--- src/rtl/snake_pkg.sv ---
// Shared encodings and reset constants for the snake body store.
// Direction codes, FSM state codes and the empty-slot marker live here.
package snake_pkg;

    typedef enum logic [1:0] {
        DIR_UP    = 2'b00,
        DIR_RIGHT = 2'b01,
        DIR_DOWN  = 2'b10,
        DIR_LEFT  = 2'b11
    } dir_e;

    typedef enum logic [2:0] {
        ST_IDLE      = 3'd0,
        ST_WAIT_FREE = 3'd1,
        ST_SHIFT     = 3'd2,
        ST_CHECK     = 3'd3,
        ST_DONE      = 3'd4
    } state_e;

    localparam logic [6:0] HEAD_X_RST  = 7'd40;
    localparam logic [6:0] HEAD_Y_RST  = 7'd30;
    localparam logic [6:0] BODY0_X_RST = 7'd39;
    localparam logic [6:0] BODY1_X_RST = 7'd38;
    localparam logic [6:0] BODY_Y_RST  = 7'd30;
    localparam logic [6:0] EMPTY_COORD = 7'h7F;
    localparam int         LENGTH_RST  = 3;

    // Opposite directions differ only in the upper encoding bit.
    function automatic logic is_reverse(input logic [1:0] a, input logic [1:0] b);
        return (a ^ b) == 2'b10;
    endfunction

endpackage

--- src/rtl/snake_segment_ram.sv ---
// Body segment array: one-cycle shift toward the tail, a registered
// read port for the graphic path and a combinational port for the collision scan.
module snake_segment_ram
    import snake_pkg::*;
#(
    parameter int SNAKE_LENGTH_BIT = 6,
    parameter int DEPTH            = 15
) (
    input  logic                        clk,
    input  logic                        rst_n,
    input  logic                        shift_i,
    input  logic [SNAKE_LENGTH_BIT-1:0] wr_cnt_i,
    input  logic [6:0]                  head_x_i,
    input  logic [6:0]                  head_y_i,
    input  logic [SNAKE_LENGTH_BIT-1:0] rd_idx_i,
    input  logic [SNAKE_LENGTH_BIT-1:0] rd_len_i,
    output logic [6:0]                  rd_x_o,
    output logic [6:0]                  rd_y_o,
    input  logic [SNAKE_LENGTH_BIT-1:0] chk_idx_i,
    output logic [6:0]                  chk_x_o,
    output logic [6:0]                  chk_y_o
);

    localparam int IDX_W = $clog2(DEPTH);

    logic [6:0] bx_q [DEPTH];
    logic [6:0] by_q [DEPTH];
    logic [6:0] rd_x_q, rd_y_q;
    logic [IDX_W-1:0] rd_sel, chk_sel;

    assign rd_sel  = rd_idx_i[IDX_W-1:0];
    assign chk_sel = chk_idx_i[IDX_W-1:0];

    // wr_cnt_i entries are occupied after the shift; one extra slot on grow
    // picks up the old tail value.
    always_ff @(posedge clk or negedge rst_n) begin
        if (!rst_n) begin
            for (int i = 0; i < DEPTH; i++) begin
                bx_q[i] <= EMPTY_COORD;
                by_q[i] <= EMPTY_COORD;
            end
            bx_q[0] <= BODY0_X_RST;
            by_q[0] <= BODY_Y_RST;
            bx_q[1] <= BODY1_X_RST;
            by_q[1] <= BODY_Y_RST;
        end else if (shift_i) begin
            bx_q[0] <= head_x_i;
            by_q[0] <= head_y_i;
            for (int i = 1; i < DEPTH; i++) begin
                if (i < int'(wr_cnt_i)) begin
                    bx_q[i] <= bx_q[i-1];
                    by_q[i] <= by_q[i-1];
                end
            end
        end
    end

    always_ff @(posedge clk or negedge rst_n) begin
        if (!rst_n) begin
            rd_x_q <= EMPTY_COORD;
            rd_y_q <= EMPTY_COORD;
        end else if ((int'(rd_idx_i) + 1 >= int'(rd_len_i)) || (int'(rd_idx_i) >= DEPTH)) begin
            rd_x_q <= EMPTY_COORD;
            rd_y_q <= EMPTY_COORD;
        end else begin
            rd_x_q <= bx_q[rd_sel];
            rd_y_q <= by_q[rd_sel];
        end
    end

    assign rd_x_o  = rd_x_q;
    assign rd_y_o  = rd_y_q;
    assign chk_x_o = bx_q[chk_sel];
    assign chk_y_o = by_q[chk_sel];

endmodule

--- src/rtl/snake_body_store.sv ---
// Snake head/body store: steps the snake on move_tick when the graphic path
// is idle, applies wall and self-collision rules, and serves segment reads.
module snake_body_store
    import snake_pkg::*;
#(
    parameter int PIXEL_DISPLAY_BIT = 9,
    parameter int SNAKE_LENGTH_BIT  = 6,
    parameter int MAX_LENGTH        = 16,
    parameter int GRID_W            = 80,
    parameter int GRID_H            = 60
) (
    input  logic                        clock_25,
    input  logic                        reset,
    input  logic                        move_tick,
    input  logic [1:0]                  direction,
    input  logic                        grow,
    input  logic                        semaforo,
    input  logic [SNAKE_LENGTH_BIT-1:0] body_count,
    output logic [6:0]                  snake_head_x,
    output logic [6:0]                  snake_head_y,
    output logic [6:0]                  snake_body_x,
    output logic [6:0]                  snake_body_y,
    output logic [SNAKE_LENGTH_BIT-1:0] snake_length,
    output logic                        update_done,
    output logic                        self_collision,
    output logic                        wall_collision,
    output logic                        busy
);

    localparam logic [SNAKE_LENGTH_BIT-1:0] LEN_ONE = SNAKE_LENGTH_BIT'(1);
    localparam logic [SNAKE_LENGTH_BIT-1:0] LEN_TWO = SNAKE_LENGTH_BIT'(2);
    localparam logic [SNAKE_LENGTH_BIT-1:0] LEN_MAX = SNAKE_LENGTH_BIT'(MAX_LENGTH);

    if ((GRID_H * 8 > (1 << PIXEL_DISPLAY_BIT)) || (MAX_LENGTH >= (1 << SNAKE_LENGTH_BIT))) begin : g_param_chk
        $error("snake_body_store: parameter widths too small for grid/length");
    end

    state_e                      state_q, state_d;
    dir_e                        dir_q, dir_d;
    logic [6:0]                  head_x_q, head_x_d, head_y_q, head_y_d;
    logic [SNAKE_LENGTH_BIT-1:0] len_q, len_d, chk_q, chk_d, wr_cnt;
    logic                        grow_q, grow_d, wall_q, wall_d, self_q, self_d;
    logic [6:0]                  nxt_x, nxt_y, chk_x, chk_y;
    logic                        wall_hit, shift_fire, grow_ok, seg_shift;

    // Wall decision is taken on the current head, before any 7-bit wrap.
    always_comb begin
        nxt_x    = head_x_q;
        nxt_y    = head_y_q;
        wall_hit = 1'b0;
        case (dir_q)
            DIR_UP:    if (head_y_q == 7'd0) wall_hit = 1'b1;
                       else nxt_y = head_y_q - 7'd1;
            DIR_RIGHT: if (head_x_q >= 7'(GRID_W - 1)) wall_hit = 1'b1;
                       else nxt_x = head_x_q + 7'd1;
            DIR_DOWN:  if (head_y_q >= 7'(GRID_H - 1)) wall_hit = 1'b1;
                       else nxt_y = head_y_q + 7'd1;
            default:   if (head_x_q == 7'd0) wall_hit = 1'b1;
                       else nxt_x = head_x_q - 7'd1;
        endcase
    end

    assign shift_fire = (state_q == ST_SHIFT) && !semaforo;
    assign grow_ok    = grow_q && (len_q < LEN_MAX);
    assign seg_shift  = shift_fire && !wall_hit;
    assign wr_cnt     = grow_ok ? len_q : len_q - LEN_ONE;

    always_comb begin
        state_d  = state_q;
        dir_d    = dir_q;
        head_x_d = head_x_q;
        head_y_d = head_y_q;
        len_d    = len_q;
        chk_d    = chk_q;
        wall_d   = wall_q;
        self_d   = self_q;
        grow_d   = grow | (grow_q & ~shift_fire);
        case (state_q)
            ST_IDLE: begin
                if (move_tick && !wall_q && !self_q) begin
                    state_d = ST_WAIT_FREE;
                    if (!is_reverse(direction, dir_q)) dir_d = dir_e'(direction);
                end
            end
            ST_WAIT_FREE: if (!semaforo) state_d = ST_SHIFT;
            ST_SHIFT: begin
                if (shift_fire) begin
                    if (wall_hit) begin
                        wall_d  = 1'b1;
                        state_d = ST_DONE;
                    end else begin
                        head_x_d = nxt_x;
                        head_y_d = nxt_y;
                        if (grow_ok) len_d = len_q + LEN_ONE;
                        chk_d   = '0;
                        state_d = ST_CHECK;
                    end
                end
            end
            ST_CHECK: begin
                if (chk_x == head_x_q && chk_y == head_y_q) self_d = 1'b1;
                if (chk_q == len_q - LEN_TWO) state_d = ST_DONE;
                else chk_d = chk_q + LEN_ONE;
            end
            ST_DONE: state_d = ST_IDLE;
            default: state_d = ST_IDLE;
        endcase
    end

    always_ff @(posedge clock_25 or negedge reset) begin
        if (!reset) begin
            state_q  <= ST_IDLE;
            dir_q    <= DIR_RIGHT;
            head_x_q <= HEAD_X_RST;
            head_y_q <= HEAD_Y_RST;
            len_q    <= SNAKE_LENGTH_BIT'(LENGTH_RST);
            chk_q    <= '0;
            grow_q   <= 1'b0;
            wall_q   <= 1'b0;
            self_q   <= 1'b0;
        end else begin
            state_q  <= state_d;
            dir_q    <= dir_d;
            head_x_q <= head_x_d;
            head_y_q <= head_y_d;
            len_q    <= len_d;
            chk_q    <= chk_d;
            grow_q   <= grow_d;
            wall_q   <= wall_d;
            self_q   <= self_d;
        end
    end

    snake_segment_ram #(
        .SNAKE_LENGTH_BIT(SNAKE_LENGTH_BIT),
        .DEPTH           (MAX_LENGTH - 1)
    ) u_segments (
        .clk      (clock_25),
        .rst_n    (reset),
        .shift_i  (seg_shift),
        .wr_cnt_i (wr_cnt),
        .head_x_i (head_x_q),
        .head_y_i (head_y_q),
        .rd_idx_i (body_count),
        .rd_len_i (len_q),
        .rd_x_o   (snake_body_x),
        .rd_y_o   (snake_body_y),
        .chk_idx_i(chk_q),
        .chk_x_o  (chk_x),
        .chk_y_o  (chk_y)
    );

    assign snake_head_x   = head_x_q;
    assign snake_head_y   = head_y_q;
    assign snake_length   = len_q;
    assign update_done    = (state_q == ST_DONE);
    assign busy           = (state_q != ST_IDLE);
    assign self_collision = self_q;
    assign wall_collision = wall_q;

endmodule

--- config.mk ---
export PLATFORM = asap7
export DESIGN_NAME = snake_body_store
export DESIGN_NICKNAME = d
export VERILOG_FILES = /design/src/rtl/snake_pkg.sv /design/src/rtl/snake_segment_ram.sv /design/src/rtl/snake_body_store.sv
export SDC_FILE = /design/constraint.sdc
export NUM_CORES = 1
export LEC_CHECK = 0
export ABC_AREA = 1
export BUFFER_PORTS_ARGS = -buffer_cell BUFx2_ASAP7_75t_R
export CORE_ASPECT_RATIO = 0.8
export CORE_MARGIN = 1.2
export CORE_UTILIZATION = 64
export CORNER = BC
export CTS_BUF_LIST = BUFx16f_ASAP7_75t_R
export DETAILED_ROUTE_END_ITERATION = 12
export GPL_ROUTABILITY_DRIVEN = 0
export HOLD_SLACK_MARGIN = 12.0
export PLACE_DENSITY = 0.94
export REMOVE_ABC_BUFFERS = 1
export SYNTH_ARGS = -nofsm -noshare
export SYNTH_HDL_FRONTEND = slang
export SYNTH_SLANG_ARGS = --single-unit
--- constraint.sdc ---
# times in ps, capacitances in fF
create_clock -name clock_25 -period 380 [get_ports clock_25]
set_clock_uncertainty 5 [all_clocks]
set_input_delay 76 -clock clock_25 [delete_from_list [all_inputs] [get_ports clock_25]]
set_output_delay 76 -clock clock_25 [all_outputs]
set_load 5 [all_outputs]
Word level (Yosys, flattened, before mapping)
Cells that the tools add are included.
{ "classes": {"n_addsub": 9, "order_cmp": 21, "eq_ne": 20, "mux": 36, "bitwise": 9, "reduce_logical": 41} }
{ "ops": {"columns": ["cell", "count"], "rows": [
  ["$bmux 7 s4", 4],
  ["$mux 7", 14],
  ["$lt 4x6->1 const A", 7],
  ["$ge 32x7->1", 1],
  ["$reduce_and 2->1", 15],
  ["$pmux 7 s2", 2],
  ["$lt 3x6->1 const A", 4],
  ["$mux 6", 4],
  ["$ne 2x2->1 const B", 9],
  ["$mux 3", 5],
  ["$add 7x1->7 const B", 2],
  ["$eq 7x7->1", 2],
  ["$logic_not 7->1", 2],
  ["$sub 7x1->7 const B", 2],
  ["$add 6x1->6 const B", 2],
  ["$lt 2x6->1 const A", 2],
  ["$pmux 3 s4", 1],
  ["$pmux 6 s2", 1],
  ["$reduce_and 4->1", 3],
  ["$reduce_and 6->1", 2],
  ["$ge 5x5->1 const B", 2],
  ["$not 4->5", 2],
  ["$add 6x1->7 const B", 1],
  ["$ge 7x6->1 const B", 1],
  ["28 further kinds", 46]
]} }
{ "totals": {"reg_bits": 258, "wordCells": 177} }

Longest topological paths before layout
Gate-level depths: netlist (run 1).
{ "depth": {"word_depth": 7, "ltp_mapped": 15, "mapped_depth_nobuf": 13} }

Cells and area by module
Synthesis (run 1) repeated with hierarchy kept, for this count alone.
{ "hier_totals": {"cells_unflattened": 1962, "area_unflattened_um2": 256.273} }
{ "modules_own_cells": {"columns": ["module", "instances", "cells_each", "area_each_um2"], "rows": [
  ["snake_segment_ram", 1, 1608, 211.104],
  ["snake_body_store", 1, 354, 45.169]
]} }

Worst setup path before layout (run 1)
Ideal clock, no wire load.
{ "synth_path": {"kind": "flip-flop to flip-flop", "startpoint": "reg head_y_q[0], in the netlist snake_head_y[0]", "endpoint": "reg u_segments.by_q[13] (netlist name)", "setup_time_ps": 15.0, "t_arrival_ps": 268.7, "required_time_ps": 360.0, "slack_ps": 91.3, "path_stages_with_launch": 13, "path_buffers": 1, "cell_sequence": "DFFASRHQNx1 -> INVx2 -> OA21x2 -> AND3x1 -> AOI211x1 -> NAND2x1 -> NOR2x2 -> INVx4 -> NOR2x2 -> INVx3 -> BUFx3 -> OAI21x1 -> NAND2x1"} }
{ "synth_between": {"elab_chain_cells": 6, "word_cells_on_any_way": 8, "classes_between": "order compare: 1; mux: 3; reduce/logical: 4"} }
{ "synth_lines": {"columns": ["item", "line_no", "source"], "rows": [
  ["from (decl)", "snake_body_store.sv:40", "logic [6:0] head_x_q, head_x_d, head_y_q, head_y_d;"],
  ["from (signal assigned)", "snake_body_store.sv:125", "head_y_q <= head_y_d;"],
  ["$ge 7x6->1 / $logic_not 7->1 (equally long branches)", "snake_body_store.sv:56, snake_body_store.sv:52", null],
  ["$mux 1, on equally long branches", "snake_body_store.sv:56, snake_body_store.sv:52", null],
  ["$pmux 1 s3 (*)", "snake_body_store.sv:51", "case (dir_q)"],
  ["$logic_not 1->1 (*)", "snake_body_store.sv:65", "assign seg_shift = shift_fire && !wall_hit;"],
  ["$logic_and 1x1->1 (*)", "snake_body_store.sv:65", null],
  ["$reduce_and 2->1 (no source line) (*)", null, null],
  ["to (signal, indexed assignment)", "snake_segment_ram.sv:52", "by_q[i] <= by_q[i-1];"],
  ["to (decl)", "snake_segment_ram.sv:27", "logic [6:0] by_q [DEPTH];"]
]} }
Every way passes the cells marked *; elsewhere a longest branch is shown, timed or not.
A chain may end at the register's enable or synchronous reset.

Worst setup path after layout (run 1)
{ "layout_path": {"startpoint": "reg dir_q[1]", "endpoint": "reg u_segments.by_q[25] (netlist name)"} }
{ "layout_between": {"elab_chain_cells": 5, "word_cells_on_any_way": 7, "classes_between": "eq/ne: 2; mux: 1; reduce/logical: 4"} }
{ "layout_lines": {"columns": ["item", "line_no", "source"], "rows": [
  ["from (decl)", "snake_body_store.sv:39", "dir_e dir_q, dir_d;"],
  ["from (signal assigned)", "snake_body_store.sv:123", "dir_q <= dir_d;"],
  ["$eq 2x2->1, or another cell as far along", "snake_body_store.sv:51", null],
  ["$pmux 1 s3 (*)", "snake_body_store.sv:51", null],
  ["$logic_not 1->1 (*)", "snake_body_store.sv:65", null],
  ["$logic_and 1x1->1 (*)", "snake_body_store.sv:65", null],
  ["$reduce_and 2->1 (no source line) (*)", null, null]
]} }
Marked as above.

==> results of run 1 <==
==> cell type report <==
cell class | count | area [µm²] | share of cell area
clock buffer | 15 | 4.811 | 0.01531
tie | 258 | 11.28 | 0.03591
sequential | 258 | 97.80 | 0.3112
multi-input combinational | 1593 | 170.9 | 0.5439
inverter | 310 | 14.06 | 0.04473
timing repair buffer | 113 | 10.31 | 0.03280
clock inverter | 11 | 0.9769 | 0.003109
tap | 140 | 4.082 | 0.01299
==> worst max-delay path by stage <==
stage,slack (ps),from,endpoint,cells past startpoint
after detailed placement,36,dir_q[0],u_segments.by_q[81],11
after global routing,-27,dir_q[1],u_segments.bx_q[24],12
final,-33,dir_q[1],u_segments.by_q[25],12
after floorplan,-831,chk_q[0],self_collision,12
after CTS,31,dir_q[0],u_segments.by_q[81],11
after global placement,42,dir_q[0],u_segments.bx_q[77],11
==> synthesized netlist by cell type, drive strengths merged <==
library cell	number
INV	310
AO221	9
FA	2
OA21	58
BUF	170
AND4	2
OR2	1
XOR2	31
OA211	20
NOR3	6
AO32	9
AO21	198
OR4	1
AND3	41
AND2	29
NAND2	309
OR3	14
NAND3	157
AOI221	2
AOI211	2
AOI21	120
OAI21	320
DFFASRHQN	258
NOR2	252
OR5	1
TIEHI	1
XNOR2	7
OA22	1
AO22	1
==> registers in the layout (all words and copies together) (netlist names), 2 cells and up <==
signal	cells
u_segments.rd_y_o	7
chk_q	6
dir_q	2
snake_head_x	7
snake_length	6
u_segments.by_q	105
state_q	3
u_segments.bx_q	105
u_segments.rd_x_o	7
snake_head_y	7
==> what timing repair did <==
item | 4_1_cts | 5_1_grt
resized for setup | 0 | 2
setup buffers | 0 | 2
setup endpoints to repair | 0 | 18
==> worst reg2reg max path, stage by stage (launching register included) <==
cell	delay [ps]
DFFASRHQNx1	58
INVx2	21
NOR2x2	23
NOR2x1	15
AND3x1	25
AOI21x1	10
NAND2x1	23
NOR2x2	18
INVx4	16
NOR2x2	15
BUFx6f	25
NAND2x1	135
OAI21x1	13
==> cells in the final DEF (no fill, tap or decap), types with 41 or more instances in the layout <==
| master | instances |
|---|---|
| INVx1 | 288 |
| OAI21x1 | 320 |
| NAND3x1 | 157 |
| AOI21x1 | 120 |
| AND3x1 | 41 |
| NAND2x1 | 302 |
| BUFx2 | 49 |
| AO21x1 | 198 |
| NOR2x1 | 243 |
| DFFASRHQNx1 | 258 |
| TIEHIx1 | 258 |
| OA21x2 | 58 |
| BUFx3 | 45 |
==> per-layer routing <==
layer | track usage | vias to the layer above
M6 | 0 | 0
M2 | 0.3312 | 11760
M1 | - | 7725
M7 | 0 | -
M3 | 0.3078 | 2432
M4 | 0.07030 | 199
M5 | 0.01851 | 15
==> report_power, final <==
group | internal (mW) | leakage (nW) | switching [mW]
clock network | 0.375 | 5.44 | 0.391
logic | 1.44 | 125 | 2.59
registers | 1.47 | 28.7 | 0.463
==> cell families after synthesis <==
| group | Yosys count |
|---|---|
| fa+ha+maj | 2 |
| compound gates | 740 |
| flops | 258 |
| xor+xnor | 38 |
| other cells | 1 |
| buf+inv | 480 |
| simple gates | 813 |
==> stage by stage <==
stage            util  setup slack (ps)  TNS, ps
2_1_floorplan       -            -831.4   -24881
3_3_place_gp   0.6801             41.60        0
3_5_place_dp   0.6801             36.41        0
4_1_cts        0.6928             31.39        0
5_1_grt        0.6935            -26.76   -472.9
6_report       0.6935            -33.39   -984.5
==> results by group, run 1 <==
Status
  – Status: complete, but fails checks
  – Failing checks: setup timing

Timing
  – Min Hold Slack: ~22 ps
  – Tmin final: between 400 and 500 ps
  – Final period util: 1.088
  – Slew @ Worst Pin: between 200 and 300 ps
  – Endpoints failing setup: between 50 and 60
  – Max Slew Vio Count: 0
  – Final Hold Fails: 0
  – Worst rel slew slack: 0.06919
  – Setup ws final: -33.39 ps
  – Max Fclk: 2419 MHz

Logic synthesis
  – Top area cells in the synthesized netlist: DFFASRHQNx1, OAI21x1, NAND2x1
  – Post-Synthesis Cells: ~2300
  – Adder-Cell Fraction of Synth Area: 0.001377
  – Post-synth top area cell: DFFASRHQNx1
  – Yosys warns: 1
  – Combinational family with the most area after synthesis: simple AND/OR/NAND/NOR gates
  – Post-Synthesis Cell Area: between 200 and 300 µm²
  – #FFs+latches synth: 258
  – Simple-Gate Fraction of Synth Area: 0.2835
  – Synth unique cells: 40
  – Synth Area per Inst: 0.1271 µm²
  – Xor and xnor area share after synthesis: 0.02056
  – Area fraction in compound gates after synthesis: 0.2709
  – Post-synth top area share: 0.3300
  – Seq/Total Area, Yosys: 0.3300

Detailed routing
  – DR vias/cell: between 8 and 9
  – First-pass iteration count of the detailed router: 7
  – DR vias: between 20000 and 25000
  – Routed wire length: between 7 and 8 mm
  – Highest metal used: M6
  – DR iter-0 viols: 557
  – Wire per inst: approximately 2.6 µm
  – Remaining DRCs: 0
  – M3 wire len: between 3 and 4 mm
  – M2 WL: between 1.5 and 2 mm
  – DR WL M4: ~1.6 mm
  – DRT antenna net count: 0

Critical path
  – Critical path class: register to register
  – CP cell instances: INVx2, NOR2x2, NOR2x1, AND3x1, AOI21x1, NAND2x1, NOR2x2, INVx4, NOR2x2, BUFx6f, NAND2x1, OAI21x1
  – Worst r2r src: dir_q[1]
  – Top delay family on crit path: simple AND/OR/NAND/NOR gates
  – Reg2Reg Capture Point: u_segments.by_q[25]
  – Max FO, Critical Path: 70
  – Most frequent cell on the critical path: NOR2x2
  – Reg-to-reg setup timing slack: -33 ps
  – WP buf/inv: 3
  – Slowest CP cell: DFFASRHQNx1
  – CP Launch Type: register
  – Worst EP arrival: ~450 ps
  – Critical Path RT: about 420 ps
  – Slowest Stage Delay on Critical Path: around 58 ps
  – Worst R2R Path Depth: 12
  – Setup crit end kind: register

Hold path
  – Hold Crit Endpoint: grow_q
  – Hold path start: grow
  – Hold Crit Depth: 2
  – Hold/Removal Path Class: input port to register

Die
  – Starting Density: 0.6541
  – DIE AREA: between 500 and 600 µm²
  – Row cnt: 70
  – # IOs: around 50
  – Die Wd: approximately 26 µm
  – Core footprint: roughly 450 µm²
  – Die span in y: approximately 22 µm

Global route
  – Largest net degree at the start of global routing: 80
  – Vias in the first global route: around 20000
  – Gr ovfl total: 0
  – First-pass GRT wire length: 10.94 mm
  – GRT Total Usage: 0.1490

Flow run
  – Max_cap viols: 0

Cells and area
  – Area Growth Syn to Fin: 6.026%
  – ANT cells: 0
  – Final instance area: approximately 310 µm²
  – Proportion of layout cells with a drive suffix above 1: 0.1267
  – Final Non-Filler Cells: about 2700
  – Filler cells: 1922
  – Nets: approximately 2600

Clocking
  – Clock buffer depth: 3
  – CTS tree: built
  – # clock sinks: between 200 and 300
  – Root Buffer: BUFx16f
  – CTS clock-pin slew for the worst setup and hold paths: between 15 and 20 ps
  – Hold buffers post-CTS: 0
  – Num CTS Buffers: 15
  – Clock Latency Late Sink: approximately 60 ps
  – CTS H-Tree Depth: 1

Placement
  – PortBufs: 50
  – Area after DPL: between 300 and 400 µm²
  – Dpl cells: around 2700
  – DP HPWL: around 5.0 mm

Power
  – Worst VDD drop: approximately 0.0094 V
  – Overall power: about 6.7 mW
  – PD cells: between 20000 and 25000 nW/µm²
  – LEAKAGE: roughly 160 nW
Power figures use the tool's default switching activity.
==> run 2: changes to the inputs <==
--- a/config.mk
+++ b/config.mk
@@ -5,17 +5,17 @@
 export SDC_FILE = /design/constraint.sdc
 export NUM_CORES = 1
 export LEC_CHECK = 0
-export ABC_AREA = 1
+export ABC_AREA = 0
 export BUFFER_PORTS_ARGS = -buffer_cell BUFx2_ASAP7_75t_R
 export CORE_ASPECT_RATIO = 0.8
 export CORE_MARGIN = 1.2
-export CORE_UTILIZATION = 64
+export CORE_UTILIZATION = 68
 export CORNER = BC
 export CTS_BUF_LIST = BUFx16f_ASAP7_75t_R
 export DETAILED_ROUTE_END_ITERATION = 12
 export GPL_ROUTABILITY_DRIVEN = 0
 export HOLD_SLACK_MARGIN = 12.0
-export PLACE_DENSITY = 0.94
+export PLACE_DENSITY = 0.95
 export REMOVE_ABC_BUFFERS = 1
 export SYNTH_ARGS = -nofsm -noshare
 export SYNTH_HDL_FRONTEND = slang
==> constraint.sdc (replaced) <==
# times in ps, capacitances in fF
create_clock -name clock_25 -period 481 [get_ports clock_25]
set_clock_uncertainty 5 [all_clocks]
set_input_delay 96.2 -clock clock_25 [delete_from_list [all_inputs] [get_ports clock_25]]
set_output_delay 96.2 -clock clock_25 [all_outputs]
set_load 5 [all_outputs]
==> run 2 against run 1 <==
Net effect:
- core utilization rose by 4.7 points
- global-route usage up 0.81 points
- worst hold slack better by 13 ps
- setup slack better by 110 ps
- power down 33%
- sequential power shrank 13%
- the run now ends clean
- via count is 14% lower
- sequential share of layout area grew 6.2 points
- register-to-register slack improved by 110 ps
- clock power shrank 21%
- first-iteration DRC count up 14%
==> results by group, run 2 <==
Detailed routing
  – Routed wire length: 6.132 mm (-14%)
  – DR vias/cell: 8.662 (+5.6%)
  – DR WL M4: 1.293 mm (-17%)
  – First-pass iteration count of the detailed router: 4 (-3)
  – DR vias: 19070 (-14%)
  – DR iter-0 viols: 636 (+14%)
  – M3 wire len: 3.039 mm (-13%)
  – DRT antenna net count: 0 (unchanged)
  – Remaining DRCs: 0 (unchanged)
  – M2 WL: 1.572 mm (-18%)
  – Wire per inst: 2.785 µm (+5.2%)

Clocking
  – PostCTS Resize Cnt: 0 (unchanged)
  – Clock buffer depth: 3 (unchanged)
  – # clock sinks: 258 (unchanged)
  – CTS clock-pin slew for the worst setup and hold paths: 15 ps (-2 ps)
  – Post-CTS setup buffer count: 0 (unchanged)
  – Clock Latency Late Sink: 55 ps (-4 ps)
  – Num CTS Buffers: 15 (unchanged)
  – CTS tree: built
  – Root Buffer: BUFx16f
  – CTS H-Tree Depth: 1 (unchanged)
  – Hold buffers post-CTS: 0 (unchanged)

Die
  – Starting Density: 0.6928 (+0.03871)
  – Die Wd: 23.64 µm (-11%)
  – Core footprint: 354.4 µm² (-22%)
  – # IOs: 51 (unchanged)
  – Row cnt: 62 (-11%)
  – Die span in y: 19.39 µm (-10%)
  – DIE AREA: 458.5 µm² (-20%)

Logic synthesis
  – Most numerous cell in the Yosys netlist: NAND2x1
  – Most common flop cell mapped by yosys: DFFASRHQNx1
  – Top area cells in the synthesized netlist: DFFASRHQNx1, NAND2x1, OA21x2
  – Synth top cells by count: NAND2x1, DFFASRHQNx1, OA21x2, INVx1, OA211x2
  – Post-Synthesis Cells: 1857 (-20%)
  – Post-synth top area cell: DFFASRHQNx1
  – Synth unique cells: 41 (+2.5%)
  – #FFs+latches synth: 258 (unchanged)
  – Synth Area per Inst: 0.1322 µm² (+4.0%)
  – Post-Synthesis Cell Area: 245.5 µm² (-17%)
  – Seq/Total Area, Yosys: 0.3984 (+0.06842)
  – Yosys warns: 1 (unchanged)
  – Asr flop ratio synth: 1.000 (unchanged)
  – Post-synth top area share: 0.3984 (+0.06842)

Power
  – Clock share of power: 0.134 (+0.020)
  – Switching Fraction: 0.4011 (-0.1103)
  – Combinational power share: 0.496 (-0.103)
  – Internal power: 2.693 mW (-18%)
  – PD cells: 17150 nW/µm² (-20%)
  – Seq pwr share: 0.370 (+0.082)
  – Worst VDD drop: 0.009617 V (+2.7%)
  – Switching power: 1.804 mW (-48%)
  – LEAKAGE: 149.2 nW (-6.5%)

Critical path
  – Worst R2R Path Depth: 8 (-4)
  – Setup crit end kind: register
  – Worst r2r src: snake_head_y[1]
  – Worst EP arrival: 436 ps (-16 ps)
  – Max FO, Critical Path: 28 (-60%)
  – Reg-to-reg setup timing slack: 78 ps (+112 ps)
  – Slowest CP cell: OAI21x1
  – Reg2Reg Capture Point: u_segments.bx_q[70]
  – Critical Path RT: 514 ps (+95 ps)
  – Critical path class: register to register
  – Slowest Stage Delay on Critical Path: 83 ps (+25 ps)
  – CP Launch Type: register
  – CP cell instances: AND4x1, AND5x1, AOI22x1, AND3x2, NAND2x2, OAI21x1, NAND2x1, OA21x2

Placement
  – Area after DPL: 256.3 µm² (-17%)
  – PortBufs: 50 (unchanged)
  – DP HPWL: 4.204 mm (-15%)

Global route
  – First-pass GRT wire length: 9.348 mm (-15%)
  – Gr ovfl total: 0 (unchanged)
  – Largest net degree at the start of global routing: 100 (+25%)
  – GRT Total Usage: 0.1571 (+0.008053)
  – Vias in the first global route: 16920 (-15%)

Hold path
  – Hold/Removal Path Class: input port to async pin

Cells and area
  – Final core utilization: 0.7402 (+0.04674)
  – Proportion of layout cells with a drive suffix above 1: 0.3094 (+0.1828)
  – Nets: 2086 (-19%)
  – ANT cells: 0 (unchanged)
  – Most frequent cells in the layout: NAND2x1, DFFASRHQNx1, TIEHIx1
  – Largest regs: u_segments.bx_q x105, u_segments.by_q x105
  – Commonest non-fill, non-tap cell in the layout: NAND2x1
  – Area Growth Syn to Fin: 6.848%
  – Final instance area: 262.3 µm² (-17%)

Timing
  – Endpoints failing setup: 0 (-100%)
  – Worst rel slew slack: 0.1595 (+0.09033)
  – Slew @ Worst Pin: 269.0 ps (-28.91 ps)
  – Final Hold Fails: 0 (unchanged)
  – Max Slew Vio Count: 0 (unchanged)
  – RSZ-0062 raised after global routing: no
  – Max Fclk: 2484 MHz (+2.7%)
  – Final period util: 0.8370 (-0.2508)
  – Tmin final: 402.6 ps (-10.78 ps)

Status
  – Status: finished, final reports clean

Flow run
  – Max_cap viols: 0 (unchanged)
## run 2: layout make-up
type / count / area (µm²)
multi-input cells: 1276 / 128.9
repair buffers: 82 / 7.028
clock inverters: 9 / 0.9477
tie cells: 258 / 11.28
clock buffers: 15 / 4.811
well taps: 124 / 3.616
flip-flops and latches: 258 / 97.80
fillers: 1603 / 92.06
inverters: 180 / 7.902
## run 2: worst max-delay path by stage
stage	startpoint	to	slack, ps	cells past startpoint
2_1_floorplan	chk_q[0]	self_collision	-91	8
3_3_place_gp	body_count[0]	u_segments.rd_x_o[1]	93	9
3_5_place_dp	body_count[0]	u_segments.rd_x_o[3]	88	9
4_1_cts	snake_head_y[1]	u_segments.bx_q[70]	97	8
5_1_grt	snake_head_y[1]	u_segments.by_q[73]	78	8
6_report	snake_head_y[1]	u_segments.bx_q[70]	78	8
## run 2: cell families (layout without fill, tap and decap cells)
group,after synthesis,after routing,share of synthesized area
flip-flops,258,258,0.3984
AND/OR/NAND/NOR,647,647,0.2372
buffers and inverters,322,286,0.07632
XOR/XNOR,36,36,0.02352
adder cells (fa/ha/maj),2,2,0.001663
AO/OA/AOI/OAI,591,591,0.2627
other,1,258,0.0001782
## run 2: through the flow
step,power [mW],cells,hold WS [ps],TNS (ps),setup slack [ps]
final,4.497,2202,35.24,0,78.39
after global placement,3.807,2177,36.28,0,93.32
after detailed placement,3.852,2177,37.14,0,87.68
after CTS,4.440,2201,33.08,0,96.51
after global routing,4.594,2202,32.95,0,78.41
after floorplan,3.513,1972,34.79,-91.30,-91.30
## run 2: metal layers
metal	vias up	part of all wire	global-route usage
M1	6456	-	-
M7	-	0	0
M4	223	0.21	0.04700
M6	0	0.0015	0
M2	10040	0.26	0.3659
M3	2343	0.50	0.3259
M5	10	0.035	0.02982
## run 2: critical path: cells and delay by family (launching register included)
| kind | cells | cell delay [ps] |
|---|---|---|
| AOI/OAI and AO/OA | 3 | 116 |
| DFF | 1 | 78 |
| and+or+nand+nor | 5 | 162 |
## run 2: power by group through the flow
| stage | combinational (mW) | sequential (mW) | clock [mW] |
|---|---|---|---|
| floorplan | 1.83 | 1.69 | 0 |
| global placement | 2.14 | 1.67 | 0 |
| detailed placement | 2.18 | 1.67 | 0 |
| CTS | 2.19 | 1.66 | 0.596 |
| global route | 2.30 | 1.68 | 0.618 |
| finish | 2.23 | 1.67 | 0.603 |
==> run 3: changes to the inputs <==
--- a/config.mk
+++ b/config.mk
@@ -9,13 +9,13 @@
 export BUFFER_PORTS_ARGS = -buffer_cell BUFx2_ASAP7_75t_R
 export CORE_ASPECT_RATIO = 0.8
 export CORE_MARGIN = 1.2
-export CORE_UTILIZATION = 68
+export CORE_UTILIZATION = 57
 export CORNER = BC
 export CTS_BUF_LIST = BUFx16f_ASAP7_75t_R
 export DETAILED_ROUTE_END_ITERATION = 12
 export GPL_ROUTABILITY_DRIVEN = 0
 export HOLD_SLACK_MARGIN = 12.0
-export PLACE_DENSITY = 0.95
+export PLACE_DENSITY = 0.9
 export REMOVE_ABC_BUFFERS = 1
 export SYNTH_ARGS = -nofsm -noshare
 export SYNTH_HDL_FRONTEND = slang
==> constraint.sdc (replaced) <==
# times in ps, capacitances in fF
create_clock -name clock_25 -period 350 [get_ports clock_25]
set_clock_uncertainty 5 [all_clocks]
set_input_delay 70 -clock clock_25 [delete_from_list [all_inputs] [get_ports clock_25]]
set_output_delay 70 -clock clock_25 [all_outputs]
set_load 5 [all_outputs]
==> run 3 against run 2 <==
Net effect:
- the run now ends with setup timing unresolved
- via count is 0.43% higher
- critical path depth is 1 higher
- register-to-register slack worse by 100 ps
- sequential power grew 34%
- global-route usage is 1.9 points lower
- final area increased by 1.7%
- critical path type unchanged
- highest routed layer unchanged
==> results by group, run 3 (synthesis gave the netlist of run 2 again) <==
Status
  – Status: complete, but fails checks
  – Failing checks: setup timing

Clocking
  – CTS tree: built
  – PostCTS Resize Cnt: 0 (unchanged)
  – Post-CTS setup buffer count: 0 (unchanged)
  – Num CTS Buffers: 15 (unchanged)
  – Hold buffers post-CTS: 0 (unchanged)
  – Clock Latency Late Sink: 58 ps (+2 ps)
  – CTS clock-pin slew for the worst setup and hold paths: 15 ps (about the same)
  – # clock sinks: 258 (unchanged)
  – CTS H-Tree Depth: 1 (unchanged)
  – Root Buffer: BUFx16f
  – Clock buffer depth: 3 (unchanged)

Die
  – DIE AREA: 536.7 µm² (+17%)
  – Core footprint: 424.3 µm² (+20%)
  – Row cnt: 68 (+9.7%)
  – Starting Density: 0.5785 (-0.1143)
  – # IOs: 51 (unchanged)
  – Die span in y: 20.96 µm (+8.1%)
  – Die Wd: 25.60 µm (+8.3%)

Timing
  – Endpoints failing setup: 1 (+1)
  – Min Hold Slack: 20.18 ps (-15.06 ps)
  – RSZ-0062 raised after global routing: no
  – Final period util: 1.075 (+0.2382)
  – Slew @ Worst Pin: 262.1 ps (-6.820 ps)
  – Max Slew Vio Count: 0 (unchanged)
  – Tmin final: 376.3 ps (-26.29 ps)
  – Max Fclk: 2657 MHz (+7.0%)
  – Worst rel slew slack: 0.1808 (+0.02131)
  – Final Hold Fails: 0 (unchanged)
  – Setup ws final: -26.33 ps (-104.7 ps)

Detailed routing
  – First-pass iteration count of the detailed router: 6 (+2)
  – Wire per inst: 2.772 µm (-0.44%)
  – DR vias: 19160 (+0.43%)
  – M2 WL: 1.796 mm (+14%)
  – DR iter-0 viols: 607 (-4.6%)
  – DR vias/cell: 8.498 (-1.9%)
  – DRT antenna net count: 0 (unchanged)
  – M3 wire len: 3.047 mm (+0.26%)
  – DR WL M4: 1.228 mm (-5.0%)
  – Routed wire length: 6.249 mm (+1.9%)
  – Remaining DRCs: 0 (unchanged)

Placement
  – PortBufs: 50 (unchanged)
  – DP HPWL: 4.375 mm (+4.1%)

Global route
  – Vias in the first global route: 16430 (-2.9%)
  – First-pass GRT wire length: 9.356 mm (about the same)
  – Gr ovfl total: 0 (unchanged)
  – Largest net degree at the start of global routing: 92 (-8.0%)
  – GRT Total Usage: 0.1382 (-0.01884)

Critical path
  – Worst EP arrival: 412 ps (-25 ps)
  – Critical Path RT: 385 ps (-129 ps)
  – CP Launch Type: register
  – Max FO, Critical Path: 77 (+180%)
  – Setup crit end kind: register
  – Critical path class: register to register

Cells and area
  – Area Growth Syn to Fin: 8.713%
  – Nets: 2125 (+1.9%)
  – Most frequent cells in the layout: NAND2x1, DFFASRHQNx1, TIEHIx1
  – Proportion of layout cells with a drive suffix above 1: 0.3220 (+0.01257)
  – Multi-input gate area: 128.9 µm² (unchanged)
  – Largest regs: u_segments.bx_q x105, u_segments.by_q x105
  – Register area: 97.80 µm² (unchanged)
  – Commonest non-fill, non-tap cell in the layout: NAND2x1
  – ANT cells: 0 (unchanged)
  – Filler cells: 2015 (+26%)

Power
  – Worst VDD drop: 0.007875 V (-18%)
  – Overall power: 6.241 mW (+39%)
  – PD cells: 23380 nW/µm² (+36%)
  – LEAKAGE: 154.8 nW (+3.7%)

Flow run
  – Max_cap viols: 0 (unchanged)

Hold path
  – Hold/Removal Path Class: input port to register
## run 3: final timing paths
check	from	endpoint	slack, ps	cells after the start
setup / recovery	chk_q[0]	self_collision	-26	9
hold / removal	grow	grow_q	20	3
setup reg to reg	chk_q[0]	self_collision	-26	9
hold reg to reg	u_segments.bx_q[8]	u_segments.bx_q[1]	36	1
max in group asynchronous	reset	u_segments.by_q[101]	204	2
min in group asynchronous	reset	u_segments.rd_x_o[4]	26	1
## run 3: final cells by class
type | instances | area share
tie cells | 258 | 0.04229
flip-flops and latches | 258 | 0.3665
clock buffers | 15 | 0.01803
well taps | 136 | 0.01486
multi-input cells | 1276 | 0.4830
clock inverters | 10 | 0.003551
inverters | 180 | 0.02961
repair buffers | 121 | 0.04218
## run 3: stage by stage
stage	std cells	instance area (µm²)	TNS (ps)	setup slack, ps	util
after floorplan	1972	245.9	-5323	-222.3	-
after global placement	2229	261.1	0	28.71	0.6153
after detailed placement	2229	261.1	0	24.46	0.6153
after CTS	2254	266.9	0	19.83	0.6289
after global routing	2254	266.9	0	0.9156	0.6289
final	2254	266.9	-26.33	-26.33	0.6289
## run 3: critical path, cell delays in order (launching register included)
cell         delay, ps
DFFASRHQNx1         56
BUFx24              30
AND2x2              47
AO21x1              17
AO22x1              26
OR4x1               31
NAND3x1             14
AND4x1              23
AND5x1              30
OR2x2               15
## run 3: report_power, final
group          internal (mW)  total (mW)  leakage (nW)  switching, mW
logic                   1.60        3.18           117           1.57
clock network          0.408       0.824          5.44          0.417
registers               1.74        2.24          31.9          0.496
total                   3.75        6.24           155           2.49
## run 3: routing by layer
| metal | up-vias | share of wire | global-route usage |
|---|---|---|---|
| M7 | - | 0 | 0 |
| M6 | 0 | 0.00032 | 0 |
| M5 | 6 | 0.028 | 0.02118 |
| M4 | 171 | 0.20 | 0.03675 |
| M3 | 2070 | 0.49 | 0.2823 |
| M2 | 10370 | 0.29 | 0.3353 |
| M1 | 6535 | - | - |
